$ cat config.mk
export PLATFORM = asap7
export DESIGN_NAME = lsu_axil_flat
export DESIGN_NICKNAME = d
export VERILOG_FILES = /design/src/rtl/lsu_pkg.sv /design/src/rtl/lsu_axil_if.sv /design/src/rtl/lsu_axil_lane.sv /design/src/rtl/lsu_axil.sv /design/src/flat_wrapper.sv
export SDC_FILE = /design/constraint.sdc
export NUM_CORES = 1
export LEC_CHECK = 0
export ABC_AREA = 1
export BUFFER_PORTS_ARGS = -buffer_cell BUFx2_ASAP7_75t_R
export CAP_MARGIN = 10
export CORE_ASPECT_RATIO = 0.9
export CORE_MARGIN = 1
export CORE_UTILIZATION = 27
export CORNER = TC
export CTS_CLUSTER_DIAMETER = 30
export DETAILED_ROUTE_END_ITERATION = 8
export GPL_TIMING_DRIVEN = 0
export PLACE_DENSITY = 0.45
export SLEW_MARGIN = 20
export SYNTH_ARGS = -nofsm -noshare
export SYNTH_HDL_FRONTEND = slang
export SYNTH_HIERARCHICAL = 1
export SYNTH_MINIMUM_KEEP_SIZE = 0
export SYNTH_SLANG_ARGS = --single-unit
$ cat constraint.sdc
# times in ps, capacitances in fF
create_clock -name clk -period 390 [get_ports clk]
set_input_delay 0 -clock clk [delete_from_list [all_inputs] [get_ports clk]]
set_output_delay 0 -clock clk [all_outputs]
set_load 5 [all_outputs]
$ cat src/rtl/lsu_pkg.sv
`default_nettype none
// ============================================================================
// Module  : lsu_pkg
// Purpose : Shared definitions for the AXI4-Lite load/store unit: memory op
//           encodings, FSM state encoding, AXI response codes and small op
//           classification helpers.
// Ports   : none (package)
// Revision: 1.0 - initial release
// ============================================================================
package lsu_pkg;

  // EXU op encodings; 8..15 carry no memory access.
  localparam logic [3:0] LSU_LB   = 4'd0;
  localparam logic [3:0] LSU_LH   = 4'd1;
  localparam logic [3:0] LSU_LW   = 4'd2;
  localparam logic [3:0] LSU_LBU  = 4'd3;
  localparam logic [3:0] LSU_LHU  = 4'd4;
  localparam logic [3:0] LSU_SB   = 4'd5;
  localparam logic [3:0] LSU_SH   = 4'd6;
  localparam logic [3:0] LSU_SW   = 4'd7;
  localparam logic [3:0] LSU_NONE = 4'd8;

  // AXI response codes.
  localparam logic [1:0] AXI_OKAY   = 2'b00;
  localparam logic [1:0] AXI_SLVERR = 2'b10;
  localparam logic [1:0] AXI_DECERR = 2'b11;

  typedef enum logic [2:0] {
    S_IDLE = 3'd0,
    S_AR   = 3'd1,
    S_R    = 3'd2,
    S_W    = 3'd3,
    S_B    = 3'd4,
    S_DONE = 3'd5
  } lsu_state_e;

  function automatic logic is_load(input logic [3:0] op);
    return (op <= LSU_LHU);
  endfunction

  function automatic logic is_store(input logic [3:0] op);
    return (op >= LSU_SB) && (op <= LSU_SW);
  endfunction

endpackage
`default_nettype wire

$ cat src/rtl/lsu_axil_if.sv
`default_nettype none
// ============================================================================
// Module  : lsu_axil_if
// Purpose : Bundles the EXU request, WBU result and AXI4-Lite master channels
//           of the load/store unit.
// Ports   : none; modport master = LSU view (drives in_ready, out_*, AR/AW/W
//           valids, rready, bready), modport slave = environment view.
// Revision: 1.0 - initial release
// ============================================================================
interface lsu_axil_if #(
  parameter int XLEN  = 32,
  parameter int BUS_W = 32
);
  import lsu_pkg::*;

  localparam int STRB_W = BUS_W / 8;

  // EXU -> LSU
  logic              in_valid;
  logic              in_ready;
  logic [3:0]        in_op;
  logic [XLEN-1:0]   in_addr;
  logic [XLEN-1:0]   in_wdata;
  // LSU -> WBU
  logic              out_valid;
  logic              out_ready;
  logic [XLEN-1:0]   out_data;
  logic              out_err;
  // AXI4-Lite read
  logic [XLEN-1:0]   araddr;
  logic              arvalid;
  logic              arready;
  logic [BUS_W-1:0]  rdata;
  logic [1:0]        rresp;
  logic              rvalid;
  logic              rready;
  // AXI4-Lite write
  logic [XLEN-1:0]   awaddr;
  logic              awvalid;
  logic              awready;
  logic [BUS_W-1:0]  wdata;
  logic [STRB_W-1:0] wstrb;
  logic              wvalid;
  logic              wready;
  logic [1:0]        bresp;
  logic              bvalid;
  logic              bready;

  modport master (
    input  in_valid, in_op, in_addr, in_wdata, out_ready,
           arready, rdata, rresp, rvalid, awready, wready, bresp, bvalid,
    output in_ready, out_valid, out_data, out_err,
           araddr, arvalid, rready, awaddr, awvalid, wdata, wstrb, wvalid, bready
  );

  modport slave (
    output in_valid, in_op, in_addr, in_wdata, out_ready,
           arready, rdata, rresp, rvalid, awready, wready, bresp, bvalid,
    input  in_ready, out_valid, out_data, out_err,
           araddr, arvalid, rready, awaddr, awvalid, wdata, wstrb, wvalid, bready
  );

endinterface
`default_nettype wire

$ cat src/rtl/lsu_axil_lane.sv
`default_nettype none
// ============================================================================
// Module  : lsu_lane
// Purpose : Combinational byte-lane steering for the load/store unit.
//           Store side builds wdata/wstrb; load side shifts the bus word down
//           to the addressed byte and sign/zero extends it.
// Ports   : op_i      - captured memory op
//           off_i     - byte offset within the bus word
//           st_data_i - store data (rs2)
//           ld_bus_i  - raw AXI read data
//           wdata_o   - store data replicated across lanes
//           wstrb_o   - store byte strobes
//           ld_data_o - extended load result
// Revision: 1.0 - initial release
// ============================================================================
module lsu_lane
  import lsu_pkg::*;
#(
  parameter  int XLEN   = 32,
  parameter  int BUS_W  = 32,
  localparam int STRB_W = BUS_W / 8,
  localparam int OFF_W  = $clog2(STRB_W)
) (
  input  logic [3:0]        op_i,
  input  logic [OFF_W-1:0]  off_i,
  input  logic [XLEN-1:0]   st_data_i,
  input  logic [BUS_W-1:0]  ld_bus_i,
  output logic [BUS_W-1:0]  wdata_o,
  output logic [STRB_W-1:0] wstrb_o,
  output logic [XLEN-1:0]   ld_data_o
);

  logic [STRB_W-1:0] base_strb;
  logic [31:0]       ld_word;

  // Replicating the access-sized datum across every lane puts the right bytes
  // under the strobes whatever the offset, so no data shifter is needed.
  always_comb begin
    base_strb = '0;
    wdata_o   = {(BUS_W/32){st_data_i[31:0]}};
    case (op_i)
      LSU_SB: begin
        base_strb[0] = 1'b1;
        wdata_o      = {STRB_W{st_data_i[7:0]}};
      end
      LSU_SH: begin
        base_strb[1:0] = 2'b11;
        wdata_o        = {(STRB_W/2){st_data_i[15:0]}};
      end
      LSU_SW: base_strb[3:0] = 4'hF;
      default: ;
    endcase
  end

  // Strobes for an access crossing the bus word fall off the top and are lost.
  assign wstrb_o = base_strb << off_i;

  // Only the low word of the shifted bus data is ever consumed.
  assign ld_word = 32'(ld_bus_i >> {off_i, 3'b000});

  always_comb begin
    ld_data_o = '0;
    case (op_i)
      LSU_LB:  ld_data_o = {{(XLEN-8){ld_word[7]}}, ld_word[7:0]};
      LSU_LH:  ld_data_o = {{(XLEN-16){ld_word[15]}}, ld_word[15:0]};
      LSU_LBU: ld_data_o = {{(XLEN-8){1'b0}}, ld_word[7:0]};
      LSU_LHU: ld_data_o = {{(XLEN-16){1'b0}}, ld_word[15:0]};
      LSU_LW:  ld_data_o = XLEN'(ld_word);
      default: ;
    endcase
  end

endmodule
`default_nettype wire

$ cat src/rtl/lsu_axil.sv
`default_nettype none
// ============================================================================
// Module  : lsu_axil
// Purpose : Single-outstanding load/store unit between EXU and WBU, mastering
//           one AXI4-Lite port. Loads run AR then R, stores run AW/W (either
//           order or together) then B, non-memory ops pass in_addr straight
//           to the result.
// Ports   : clk - clock
//           rst - synchronous active-high reset
//           bus - lsu_axil_if.master (EXU request, WBU result, AXI4-Lite)
// Options : LSU_MISALIGN_CHECK_EN - when defined, misaligned half/word
//           accesses bypass the bus and complete with out_err=1.
// Revision: 1.0 - initial release
// ============================================================================
module lsu_axil
  import lsu_pkg::*;
#(
  parameter int XLEN  = 32,
  parameter int BUS_W = 32
) (
  input  logic        clk,
  input  logic        rst,
  lsu_axil_if.master  bus
);

  localparam int STRB_W = BUS_W / 8;
  localparam int OFF_W  = $clog2(STRB_W);

  lsu_state_e        state_q, state_d;
  logic [3:0]        op_q, op_d;
  logic [XLEN-1:0]   addr_q, addr_d;
  logic [XLEN-1:0]   wdata_q, wdata_d;
  logic [XLEN-1:0]   data_q, data_d;
  logic              err_q, err_d;
  logic              aw_done_q, aw_done_d;
  logic              w_done_q, w_done_d;

  logic [BUS_W-1:0]  st_wdata;
  logic [STRB_W-1:0] st_wstrb;
  logic [XLEN-1:0]   ld_data;
  logic              misaligned;

  lsu_lane #(
    .XLEN  (XLEN),
    .BUS_W (BUS_W)
  ) u_lane (
    .op_i      (op_q),
    .off_i     (addr_q[OFF_W-1:0]),
    .st_data_i (wdata_q),
    .ld_bus_i  (bus.rdata),
    .wdata_o   (st_wdata),
    .wstrb_o   (st_wstrb),
    .ld_data_o (ld_data)
  );

`ifdef LSU_MISALIGN_CHECK_EN
  always_comb begin
    misaligned = 1'b0;
    case (bus.in_op)
      LSU_LH, LSU_LHU, LSU_SH: misaligned = bus.in_addr[0];
      LSU_LW, LSU_SW:          misaligned = (bus.in_addr[1:0] != 2'b00);
      default: ;
    endcase
  end
`else
  assign misaligned = 1'b0;
`endif

  always_ff @(posedge clk) begin
    if (rst) begin
      state_q   <= S_IDLE;
      op_q      <= '0;
      addr_q    <= '0;
      wdata_q   <= '0;
      data_q    <= '0;
      err_q     <= 1'b0;
      aw_done_q <= 1'b0;
      w_done_q  <= 1'b0;
    end else begin
      state_q   <= state_d;
      op_q      <= op_d;
      addr_q    <= addr_d;
      wdata_q   <= wdata_d;
      data_q    <= data_d;
      err_q     <= err_d;
      aw_done_q <= aw_done_d;
      w_done_q  <= w_done_d;
    end
  end

  always_comb begin
    state_d   = state_q;
    op_d      = op_q;
    addr_d    = addr_q;
    wdata_d   = wdata_q;
    data_d    = data_q;
    err_d     = err_q;
    aw_done_d = aw_done_q;
    w_done_d  = w_done_q;

    case (state_q)
      S_IDLE: begin
        if (bus.in_valid) begin
          op_d      = bus.in_op;
          addr_d    = bus.in_addr;
          wdata_d   = bus.in_wdata;
          aw_done_d = 1'b0;
          w_done_d  = 1'b0;
          err_d     = 1'b0;
          if (misaligned) begin
            data_d  = '0;
            err_d   = 1'b1;
            state_d = S_DONE;
          end else if (is_load(bus.in_op)) begin
            state_d = S_AR;
          end else if (is_store(bus.in_op)) begin
            state_d = S_W;
          end else begin
            data_d  = bus.in_addr;
            state_d = S_DONE;
          end
        end
      end

      S_AR: begin
        if (bus.arready) state_d = S_R;
      end

      S_R: begin
        if (bus.rvalid) begin
          data_d  = ld_data;
          err_d   = (bus.rresp != AXI_OKAY);
          state_d = S_DONE;
        end
      end

      // Each flag is sticky so its valid drops after its own handshake while
      // the other channel may still be waiting.
      S_W: begin
        if (bus.awready) aw_done_d = 1'b1;
        if (bus.wready)  w_done_d  = 1'b1;
        if (aw_done_d && w_done_d) state_d = S_B;
      end

      S_B: begin
        if (bus.bvalid) begin
          data_d  = '0;
          err_d   = (bus.bresp != AXI_OKAY);
          state_d = S_DONE;
        end
      end

      S_DONE: begin
        if (bus.out_ready) begin
          err_d   = 1'b0;
          state_d = S_IDLE;
        end
      end

      default: state_d = S_IDLE;
    endcase
  end

  assign bus.in_ready  = (state_q == S_IDLE);
  assign bus.arvalid   = (state_q == S_AR);
  assign bus.araddr    = addr_q;
  assign bus.rready    = (state_q == S_R);
  assign bus.awvalid   = (state_q == S_W) && !aw_done_q;
  assign bus.awaddr    = addr_q;
  assign bus.wvalid    = (state_q == S_W) && !w_done_q;
  assign bus.wdata     = st_wdata;
  assign bus.wstrb     = st_wstrb;
  assign bus.bready    = (state_q == S_B);
  assign bus.out_valid = (state_q == S_DONE);
  assign bus.out_data  = data_q;
  assign bus.out_err   = err_q;

endmodule
`default_nettype wire

$ cat src/flat_wrapper.sv
// flat-port wrapper written by rule: the top's interface ports become plain ports
module lsu_axil_flat import lsu_pkg::*;
#(
  parameter int XLEN  = 32,
  parameter int BUS_W = 32
)
  (clk, rst, bus_in_valid, bus_in_op, bus_in_addr, bus_in_wdata, bus_out_ready, bus_arready, bus_rdata, bus_rresp, bus_rvalid, bus_awready, bus_wready, bus_bresp, bus_bvalid, bus_in_ready, bus_out_valid, bus_out_data, bus_out_err, bus_araddr, bus_arvalid, bus_rready, bus_awaddr, bus_awvalid, bus_wdata, bus_wstrb, bus_wvalid, bus_bready);
  lsu_axil_if #(.XLEN(XLEN), .BUS_W(BUS_W)) bus_i ();
  input  logic clk;
  input  logic rst;
  input wire logic [$bits(bus_i.in_valid)-1:0] bus_in_valid;
  input wire logic [$bits(bus_i.in_op)-1:0] bus_in_op;
  input wire logic [$bits(bus_i.in_addr)-1:0] bus_in_addr;
  input wire logic [$bits(bus_i.in_wdata)-1:0] bus_in_wdata;
  input wire logic [$bits(bus_i.out_ready)-1:0] bus_out_ready;
  input wire logic [$bits(bus_i.arready)-1:0] bus_arready;
  input wire logic [$bits(bus_i.rdata)-1:0] bus_rdata;
  input wire logic [$bits(bus_i.rresp)-1:0] bus_rresp;
  input wire logic [$bits(bus_i.rvalid)-1:0] bus_rvalid;
  input wire logic [$bits(bus_i.awready)-1:0] bus_awready;
  input wire logic [$bits(bus_i.wready)-1:0] bus_wready;
  input wire logic [$bits(bus_i.bresp)-1:0] bus_bresp;
  input wire logic [$bits(bus_i.bvalid)-1:0] bus_bvalid;
  output wire logic [$bits(bus_i.in_ready)-1:0] bus_in_ready;
  output wire logic [$bits(bus_i.out_valid)-1:0] bus_out_valid;
  output wire logic [$bits(bus_i.out_data)-1:0] bus_out_data;
  output wire logic [$bits(bus_i.out_err)-1:0] bus_out_err;
  output wire logic [$bits(bus_i.araddr)-1:0] bus_araddr;
  output wire logic [$bits(bus_i.arvalid)-1:0] bus_arvalid;
  output wire logic [$bits(bus_i.rready)-1:0] bus_rready;
  output wire logic [$bits(bus_i.awaddr)-1:0] bus_awaddr;
  output wire logic [$bits(bus_i.awvalid)-1:0] bus_awvalid;
  output wire logic [$bits(bus_i.wdata)-1:0] bus_wdata;
  output wire logic [$bits(bus_i.wstrb)-1:0] bus_wstrb;
  output wire logic [$bits(bus_i.wvalid)-1:0] bus_wvalid;
  output wire logic [$bits(bus_i.bready)-1:0] bus_bready;
  assign bus_i.in_valid = bus_in_valid;
  assign bus_i.in_op = bus_in_op;
  assign bus_i.in_addr = bus_in_addr;
  assign bus_i.in_wdata = bus_in_wdata;
  assign bus_i.out_ready = bus_out_ready;
  assign bus_i.arready = bus_arready;
  assign bus_i.rdata = bus_rdata;
  assign bus_i.rresp = bus_rresp;
  assign bus_i.rvalid = bus_rvalid;
  assign bus_i.awready = bus_awready;
  assign bus_i.wready = bus_wready;
  assign bus_i.bresp = bus_bresp;
  assign bus_i.bvalid = bus_bvalid;
  assign bus_in_ready = bus_i.in_ready;
  assign bus_out_valid = bus_i.out_valid;
  assign bus_out_data = bus_i.out_data;
  assign bus_out_err = bus_i.out_err;
  assign bus_araddr = bus_i.araddr;
  assign bus_arvalid = bus_i.arvalid;
  assign bus_rready = bus_i.rready;
  assign bus_awaddr = bus_i.awaddr;
  assign bus_awvalid = bus_i.awvalid;
  assign bus_wdata = bus_i.wdata;
  assign bus_wstrb = bus_i.wstrb;
  assign bus_wvalid = bus_i.wvalid;
  assign bus_bready = bus_i.bready;
  lsu_axil #(.XLEN(XLEN), .BUS_W(BUS_W)) u_core (.clk(clk), .rst(rst), .bus(bus_i));
endmodule
# Yosys cells after proc, flatten, opt, wreduce, memory -nomap -nowiden
# Index checks and enable logic that the tools add are counted.
# totals
ff_bits	106
output_inout_bits	140
in_bits	113
elab_cells	84
# classes
shift	2
n_eq_ne	20
muxes	31
n_lt_le_gt_ge	3
n_reduce_logical	20
# ops
cell	count
32-bit two-way mux	5
32-bit one-hot mux with 5 select lines	1
32-bit one-hot mux with 3 select lines	1
32-bit one-hot mux with 2 select lines	1
32-bit by 5-bit >> shifter with 32-bit output	1
3-bit two-way mux	8
3-bit one-hot mux with 6 select lines	1
4-bit by 3-bit == test with 1-bit output (second input constant)	4
2-bit != test (second input constant)	7
6-bit AND reduction	2
1-bit two-way mux	10
4-bit by 2-bit == test with 1-bit output (second input constant)	2
4-bit by 3-bit less-or-equal comparator with 1-bit output (second input constant)	2
3-bit by 2-bit == test with 1-bit output (second input constant)	2
3-bit == test (second input constant)	2
2-bit nonzero test	3
5-bit AND reduction	1
4-bit by 1-bit == test with 1-bit output (second input constant)	1
4-bit by 3-bit greater-or-equal comparator with 1-bit output (second input constant)	1
1-bit logical AND	4
4-bit logical NOT	1
1-bit one-hot mux with 2 select lines	2
1-bit one-hot mux with 4 select lines	1
2-bit AND reduction	2
other kinds (10)	11

# Logic depth before layout (Yosys ltp)
# Gate-level depths: netlist of the first run.
# logic_depth
word_depth	6
mapped_depth	12
ltp_nobuf	10

# Cells and area by module
# Netlist of the first run, hierarchy kept.
# modules_own_cells
mod	area_per_inst_um2	seq_area_each_um2	cells_each	instances
lsu_axil	86.095	30.910	698	1
lsu_lane	28.139	0.000	280	1

# Least setup slack after synthesis of the first run
# No wires, ideal clock.
# synth_path
kind	reg2reg
from	register u_core.addr_q[0], in the netlist u_core/bus.araddr[0]
to	register u_core.data_q[25], in the netlist u_core/bus.out_data[25]
path_stages_with_launch	13
path_buffers	2
path_slack_ps	67.0
setup_ps	8.1
t_required_ps	381.9
arrival_time_ps	314.9
period_less_slack_ps	323.0
path_cell_list	DFFHQNx1 -> INVx1 -> BUFx6f -> INVx5 -> NAND2x1 -> AOI21x1 -> OAI21x1 -> BUFx12f -> NAND3x1 -> NAND2x1 -> OAI21x1 -> NAND3x1 -> AOI21x1
# synth_between
elab_chain_cells	4
# synth_lines
element	line_no	source
start: declaration	lsu_axil.sv:31	logic [XLEN-1:0] addr_q, addr_d;
start signal: assignment	lsu_axil.sv:82	addr_q <= addr_d;
32-bit by 5-bit >> shifter with 32-bit output	lsu_axil_lane.sv:59	assign ld_word = 32'(ld_bus_i >> {off_i, 3'b000});
32-bit one-hot mux with 5 select lines	lsu_axil_lane.sv:63	case (op_i)
named net u_core.ld_data[25]	lsu_axil.sv:40	logic [XLEN-1:0] ld_data;
32-bit two-way mux	lsu_axil.sv:130	if (bus.rvalid) begin
32-bit one-hot mux with 3 select lines	lsu_axil.sv:101	case (state_q)
end signal: assignment	lsu_axil.sv:84	data_q <= data_d;
end: declaration	lsu_axil.sv:33	logic [XLEN-1:0] data_q, data_d;
# The timed path passes the listed nets, and every way through them passes these cells. The select of a mux whose other input is x is not followed.
# A chain may end at the register's enable or synchronous reset.

# Final worst setup path of the first run
# layout_path
from	register u_core.op_q[0]
to	output bus_wdata[30]
# layout_between
elab_chain_cells	2
word_cells_on_any_way	3
cone_classes	eq/ne (2); mux (1)
# layout_lines
element	line_no	source
start: declaration	lsu_axil.sv:30	logic [3:0] op_q, op_d;
start signal: assignment	lsu_axil.sv:81	op_q <= op_d;
4-bit by 3-bit == test with 1-bit output	lsu_axil_lane.sv:41	case (op_i)
32-bit one-hot mux with 2 select lines (*)	lsu_axil_lane.sv:41	
end: declaration	flat_wrapper.sv:33	output wire logic [$bits(bus_i.wdata)-1:0] bus_wdata;
# Mark *: on every way between the ends. The rest lies on a longest branch, timed or not.

==> reports/qor.yml, run 1 <==
synth_top_area_share_pct: 27.1
crit_path_start_kind: "flop"
synthCells: 978
synth-seq-cells: 106
grt_pass1_wl_um: 5200
antenna_left: 0
via_per_inst: 6.16
yosysMostFrequentCell: "INVx1"
grt_max_degree: 21
syn_nets: 1091
crit_type: "reg2out"
drive_gt1_share_pct: 46.1
grt_pass1_vias: 9529
hold_violations: 0
fin_tns_setup_ps: 0
clock_sinks: 106
min_period_ps: 339
io_buffers: 251
synth-seq-area-share_pct: 27.1
core_area_um2: 415
dr_wl_m3_um: 1520
route.m4.wl_um: 208
hold_path_class: "in2reg"
antenna_cells: 0
syn_area_um2: 114
first_iter_violations: 139
arrival_ps: 339
io_pins: 253
yosysWarnings: 34
via_count: 9660
hpwl_um: 2760
cts_setup_buffers: 0
status: "complete, no violations"
cap_violations: 0
cts_buffers: 9
rsz0062_at_grt: "no"
slew_headroom_pct: 65.4
ys.flop_type: "DFFHQNx1"
clockRootBuffer: "BUFx8"
clock_skew_ps: 4.06
reg2regPathDepth: 12
wl_per_cell_um: 2.22
fin_nets: 1533
drc: 0
place_ws_ps: 55.0
setup_slack_ps: 51.0
track_usage_pct: 8.38
slew_viol_final: 0
fp-row-count: 71
fill_cells: 2239
first_pass_iters: 3
synthToLayoutAreaGrowth_pct: 33.8
power.density_nw_per_um2: 17100
cts_tree: "done"
hold_buffers: 177
grt.overflow.total: 0
yosys-top-cells-area: "DFFHQNx1 (27%), NAND2x1 (13%), OAI21x1 (11%)"
worst_pin_slew_ps: 111
required_ps: 390
routed_wirelength_um: 3470
wl_m2_um: 1550
die_y_um: 21.5
synth_common_cells: "INVx1 (170), NAND2x1 (167), DFFHQNx1 (106)"
clkSlewWorstSetupHoldPaths_ps: 23
setup_viol: 0
insertion_delay_ps: 61
cp_max_fo: 10
leakagePower_nw: 135
fmaxAchievable_mhz: 2950
hold-worst-slack_ps: 2.58
synth_cell_types: 28
dieWidth_um: 23.7
clock_path_buffers: 2
gp_congestion: 0.545
min_path_cells: 6
cts_resized: 0
cts.htree.levels: 3
ir_drop_v: 0.00458
synth-async-reset-ratio_pct: 0
finalCritPeriodShare_pct: 86.9
initial_core_util_pct: 27.5
die-area_um2: 509
end_kind: "output port"
synth_area_leader_cell: "DFFHQNx1"
synth_area_per_cell_um2: 0.117
## state kept, by name (all words and copies together), names as in the netlist
register and count:
u_core/bus.out_data 32, u_core/bus.out_err 1, u_core/op_q 4, u_core/wdata_q 32, u_core/state_q 3, u_core/bus.araddr 32, u_core/aw_done_q 1, u_core/w_done_q 1
## path summary, 6_finish.rpt
kind	start	end	slack, ps
worst max-delay path	u_core/op_q[0]$_SDFFE_PP0P_	bus_wdata[30]	51
worst min-delay path	bus_in_addr[0]	u_core/bus.out_data[0]$_SDFFE_PP0P_	3
worst max register to register	u_core/bus.araddr[0]$_SDFFE_PP0P_	u_core/bus.out_data[28]$_SDFFE_PP0P_	55
worst min register to register	u_core/bus.out_data[18]$_SDFFE_PP0P_	u_core/bus.out_data[18]$_SDFFE_PP0P_	63
## critical path, cell delays in order (launching register included)
cell and delay [ps]:
DFFHQNx1 58, INVx1 32, INVx1 17, NAND2x1 21
AO21x1 23, BUFx2 27, BUFx3 36, NAND2x1 15
NAND2x1 15, BUFx2 30
## metal layers
metal,GRT usage (%),up-vias
M1,-,3955
M2,19.9,5118
M3,15.2,411
M4,2.91,172
M5,3.13,4
M6,0,0
M7,0,-
## power breakdown
part / switching (mW) / total [mW] / internal [mW]
Combinational: 1.12 / 1.80 / 0.680
Sequential: 0.0591 / 0.579 / 0.520
Clock: 0.139 / 0.232 / 0.0931
Total: 1.32 / 2.61 / 1.29
## layout by cell type (no fill, tap or decap), types with 2 or more instances in the layout
cell	instances
INVx1	170
OAI21x1	104
BUFx12f	9
INVx2	3
NAND3x1	71
BUFx2	496
NAND2x2	5
AOI21x1	65
BUFx8	9
BUFx4f	4
OA21x2	2
BUFx6f	9
NOR3x1	4
NOR2x2	3
NAND2x1	167
BUFx3	23
AND2x2	9
OR2x2	7
OA211x2	68
INVx5	4
NOR2x1	47
AND3x1	23
AOI22x1	2
AO21x1	7
DFFHQNx1	106
CKINVDCx6p67	2
## cell families after synthesis
group                  after synthesis  synth area share, %
and+or+nand+nor                    338                 31.3
buffers and inverters              285                 16.4
AOI/OAI and AO/OA                  249                 25.3
DFF                                106                 27.1
## cell type report
cell class / instances / area (µm²) / area share, %
inverter: 175 / 7.80 / 5.10
clock buffer: 9 / 1.57 / 1.03
multi-input combinational: 587 / 64.6 / 42.3
tap: 142 / 4.14 / 2.71
buffer: 110 / 10.9 / 7.13
timing repair buffer: 431 / 31.4 / 20.6
sequential: 106 / 30.9 / 20.2
clock inverter: 7 / 1.47 / 0.963
## through the flow
stage | power [mW] | instances | cell area [µm²] | utilization [%]
after floorplan | 2.01 | 978 | 114 | -
after global placement | 2.35 | 1371 | 137 | 32.9
after detailed placement | 2.35 | 1371 | 137 | 32.9
after CTS | 2.64 | 1564 | 153 | 36.8
after global routing | 2.73 | 1567 | 153 | 36.8
final | 2.61 | 1567 | 153 | 36.8
No activity file was read; power rests on OpenSTA's default activity.
==> run 2, diff against run 1 <==
--- a/config.mk
+++ b/config.mk
@@ -15,7 +15,7 @@
 export CTS_CLUSTER_DIAMETER = 30
 export DETAILED_ROUTE_END_ITERATION = 8
 export GPL_TIMING_DRIVEN = 0
-export PLACE_DENSITY = 0.45
+export PLACE_DENSITY_LB_ADDON = 0.1
 export SLEW_MARGIN = 20
 export SYNTH_ARGS = -nofsm -noshare
 export SYNTH_HDL_FRONTEND = slang
==> reports/qor.yml, run 2 (same netlist as run 1, synthesis figures left out) <==
status: "complete, no violations"
slew_headroom_pct: 66.5
die-area_um2: 509
io_pins: 253
ir_drop_v: 0.00625
hold_buffers: 170
min_period_ps: 342
grt.overflow.total: 0
worst_pin_slew_ps: 107
clock_path_buffers: 2
p_sw_mw: 1.31
antenna_left: 0
arrival_ps: 342
hpwl_um: 2790
p_clk_share_pct: 10.2
cts_buffers: 9
final_util_pct: 36.9
drc: 0
power_switching_share_pct: 49.5
place_ws_ps: 56.0
fp-row-count: 71
clkSlewWorstSetupHoldPaths_ps: 21
cap_violations: 0
wl_m2_um: 1580
initial_core_util_pct: 27.5
cts_tree: "done"
rsz0062_at_grt: "no"
end_kind: "output port"
hold_violations: 0
die_y_um: 21.5
fin_nets: 1527
critPathSlowestCell: "DFFHQNx1"
grt_pass1_vias: 9326
fmaxAchievable_mhz: 2930
required_ps: 390
cts_setup_buffers: 0
io_buffers: 251
synthToLayoutAreaGrowth_pct: 33.9
final_cell_mix: "BUFx2 (490), INVx1 (170), NAND2x1 (167), DFFHQNx1 (106), OAI21x1 (104)"
gp_congestion: 0.540
path_buf_inv: 5
first_iter_violations: 138
setup_viol: 0
slew_viol_final: 0
crit_type: "reg2out"
via_per_inst: 6.14
seqPwrFrac_pct: 21.9
crit_family: "buffers and inverters"
final_common_cell: "BUFx2"
clock_sinks: 106
crit_chain: "INVx1, INVx1, NAND2x1, AO21x1, BUFx2, BUFx3, NAND2x1, NAND2x1, BUFx2"
dr_wl_m3_um: 1490
hold_path_class: "in2reg"
power.density_nw_per_um2: 17300
cts.htree.levels: 3
fin_cells: 1561
dp.cells: 1371
cts_resized: 0
route.m4.wl_um: 227
grt_max_degree: 20
finalCritPeriodShare_pct: 87.6
track_usage_pct: 8.41
setup_slack_ps: 48.4
fin_tns_setup_ps: 0
p_int_mw: 1.33
clock_skew_ps: 4.27
crit_path_max_incr_delay_ps: 58
drive_gt1_share_pct: 45.9
comb_power_share_pct: 67.8
first_pass_iters: 3
via_count: 9586
wl_per_cell_um: 2.24
power.total_mw: 2.64
leakagePower_nw: 135
antenna_cells: 0
path_common_cell: "NAND2x1"
routed_wirelength_um: 3500
cp_max_fo: 10
insertion_delay_ps: 61
clockRootBuffer: "BUFx8"
grt_pass1_wl_um: 5190
dieWidth_um: 23.7
core_area_um2: 415
fill_cells: 2275
crit_path_start_kind: "flop"
run 2: cell type report:
class	count	area (µm²)	area share (%)
buffer	110	10.9	7.12
clock buffer	11	2.45	1.60
clock inverter	5	1.18	0.772
tap	142	4.14	2.71
multi-input combinational	587	64.6	42.2
sequential	106	30.9	20.2
inverter	175	7.80	5.10
timing repair buffer	425	31.0	20.3
run 2: power groups by stage:
| stage | sequential (mW) | clock, mW | combinational, mW |
|---|---|---|---|
| floorplan | 0.589 | 0 | 1.42 |
| global placement | 0.595 | 0 | 1.76 |
| detailed placement | 0.595 | 0 | 1.76 |
| CTS | 0.580 | 0.278 | 1.82 |
| global route | 0.586 | 0.289 | 1.89 |
| finish | 0.580 | 0.271 | 1.79 |
run 2: path summary, 6_finish.rpt:
check / from / depth (start not counted) / to / slack (ps)
worst max register to register: u_core/bus.araddr[0]$_SDFFE_PP0P_ / 12 / u_core/bus.out_data[9]$_SDFFE_PP0P_ / 53
worst min-delay path: bus_in_addr[1] / 6 / u_core/bus.out_data[1]$_SDFFE_PP0P_ / 4
worst min register to register: u_core/bus.out_data[21]$_SDFFE_PP0P_ / 3 / u_core/bus.out_data[21]$_SDFFE_PP0P_ / 63
worst max-delay path: u_core/op_q[0]$_SDFFE_PP0P_ / 9 / bus_wdata[24] / 48
run 2: through the flow:
stage / hold WS [ps] / cell area [µm²]
after global routing: 0.233 / 153
after global placement: 35.8 / 137
after floorplan: 19.4 / 114
after CTS: 0.0402 / 153
after detailed placement: 35.9 / 137
final: 3.62 / 153
run 2: per-layer routing:
layer / vias up / share of wire [%] / global-route usage [%]
M1: 3943 / - / -
M2: 5075 / 45 / 20.4
M3: 397 / 43 / 14.7
M4: 169 / 6.5 / 3.16
M5: 2 / 5.5 / 3.06
M6: 0 / 0 / 0
M7: - / 0 / 0
run 2: worst min-delay path, stage by stage:
cell	delay, ps
BUFx2	15
BUFx2	19
INVx1	10
OAI21x1	10
NAND3x1	15
AOI21x1	10
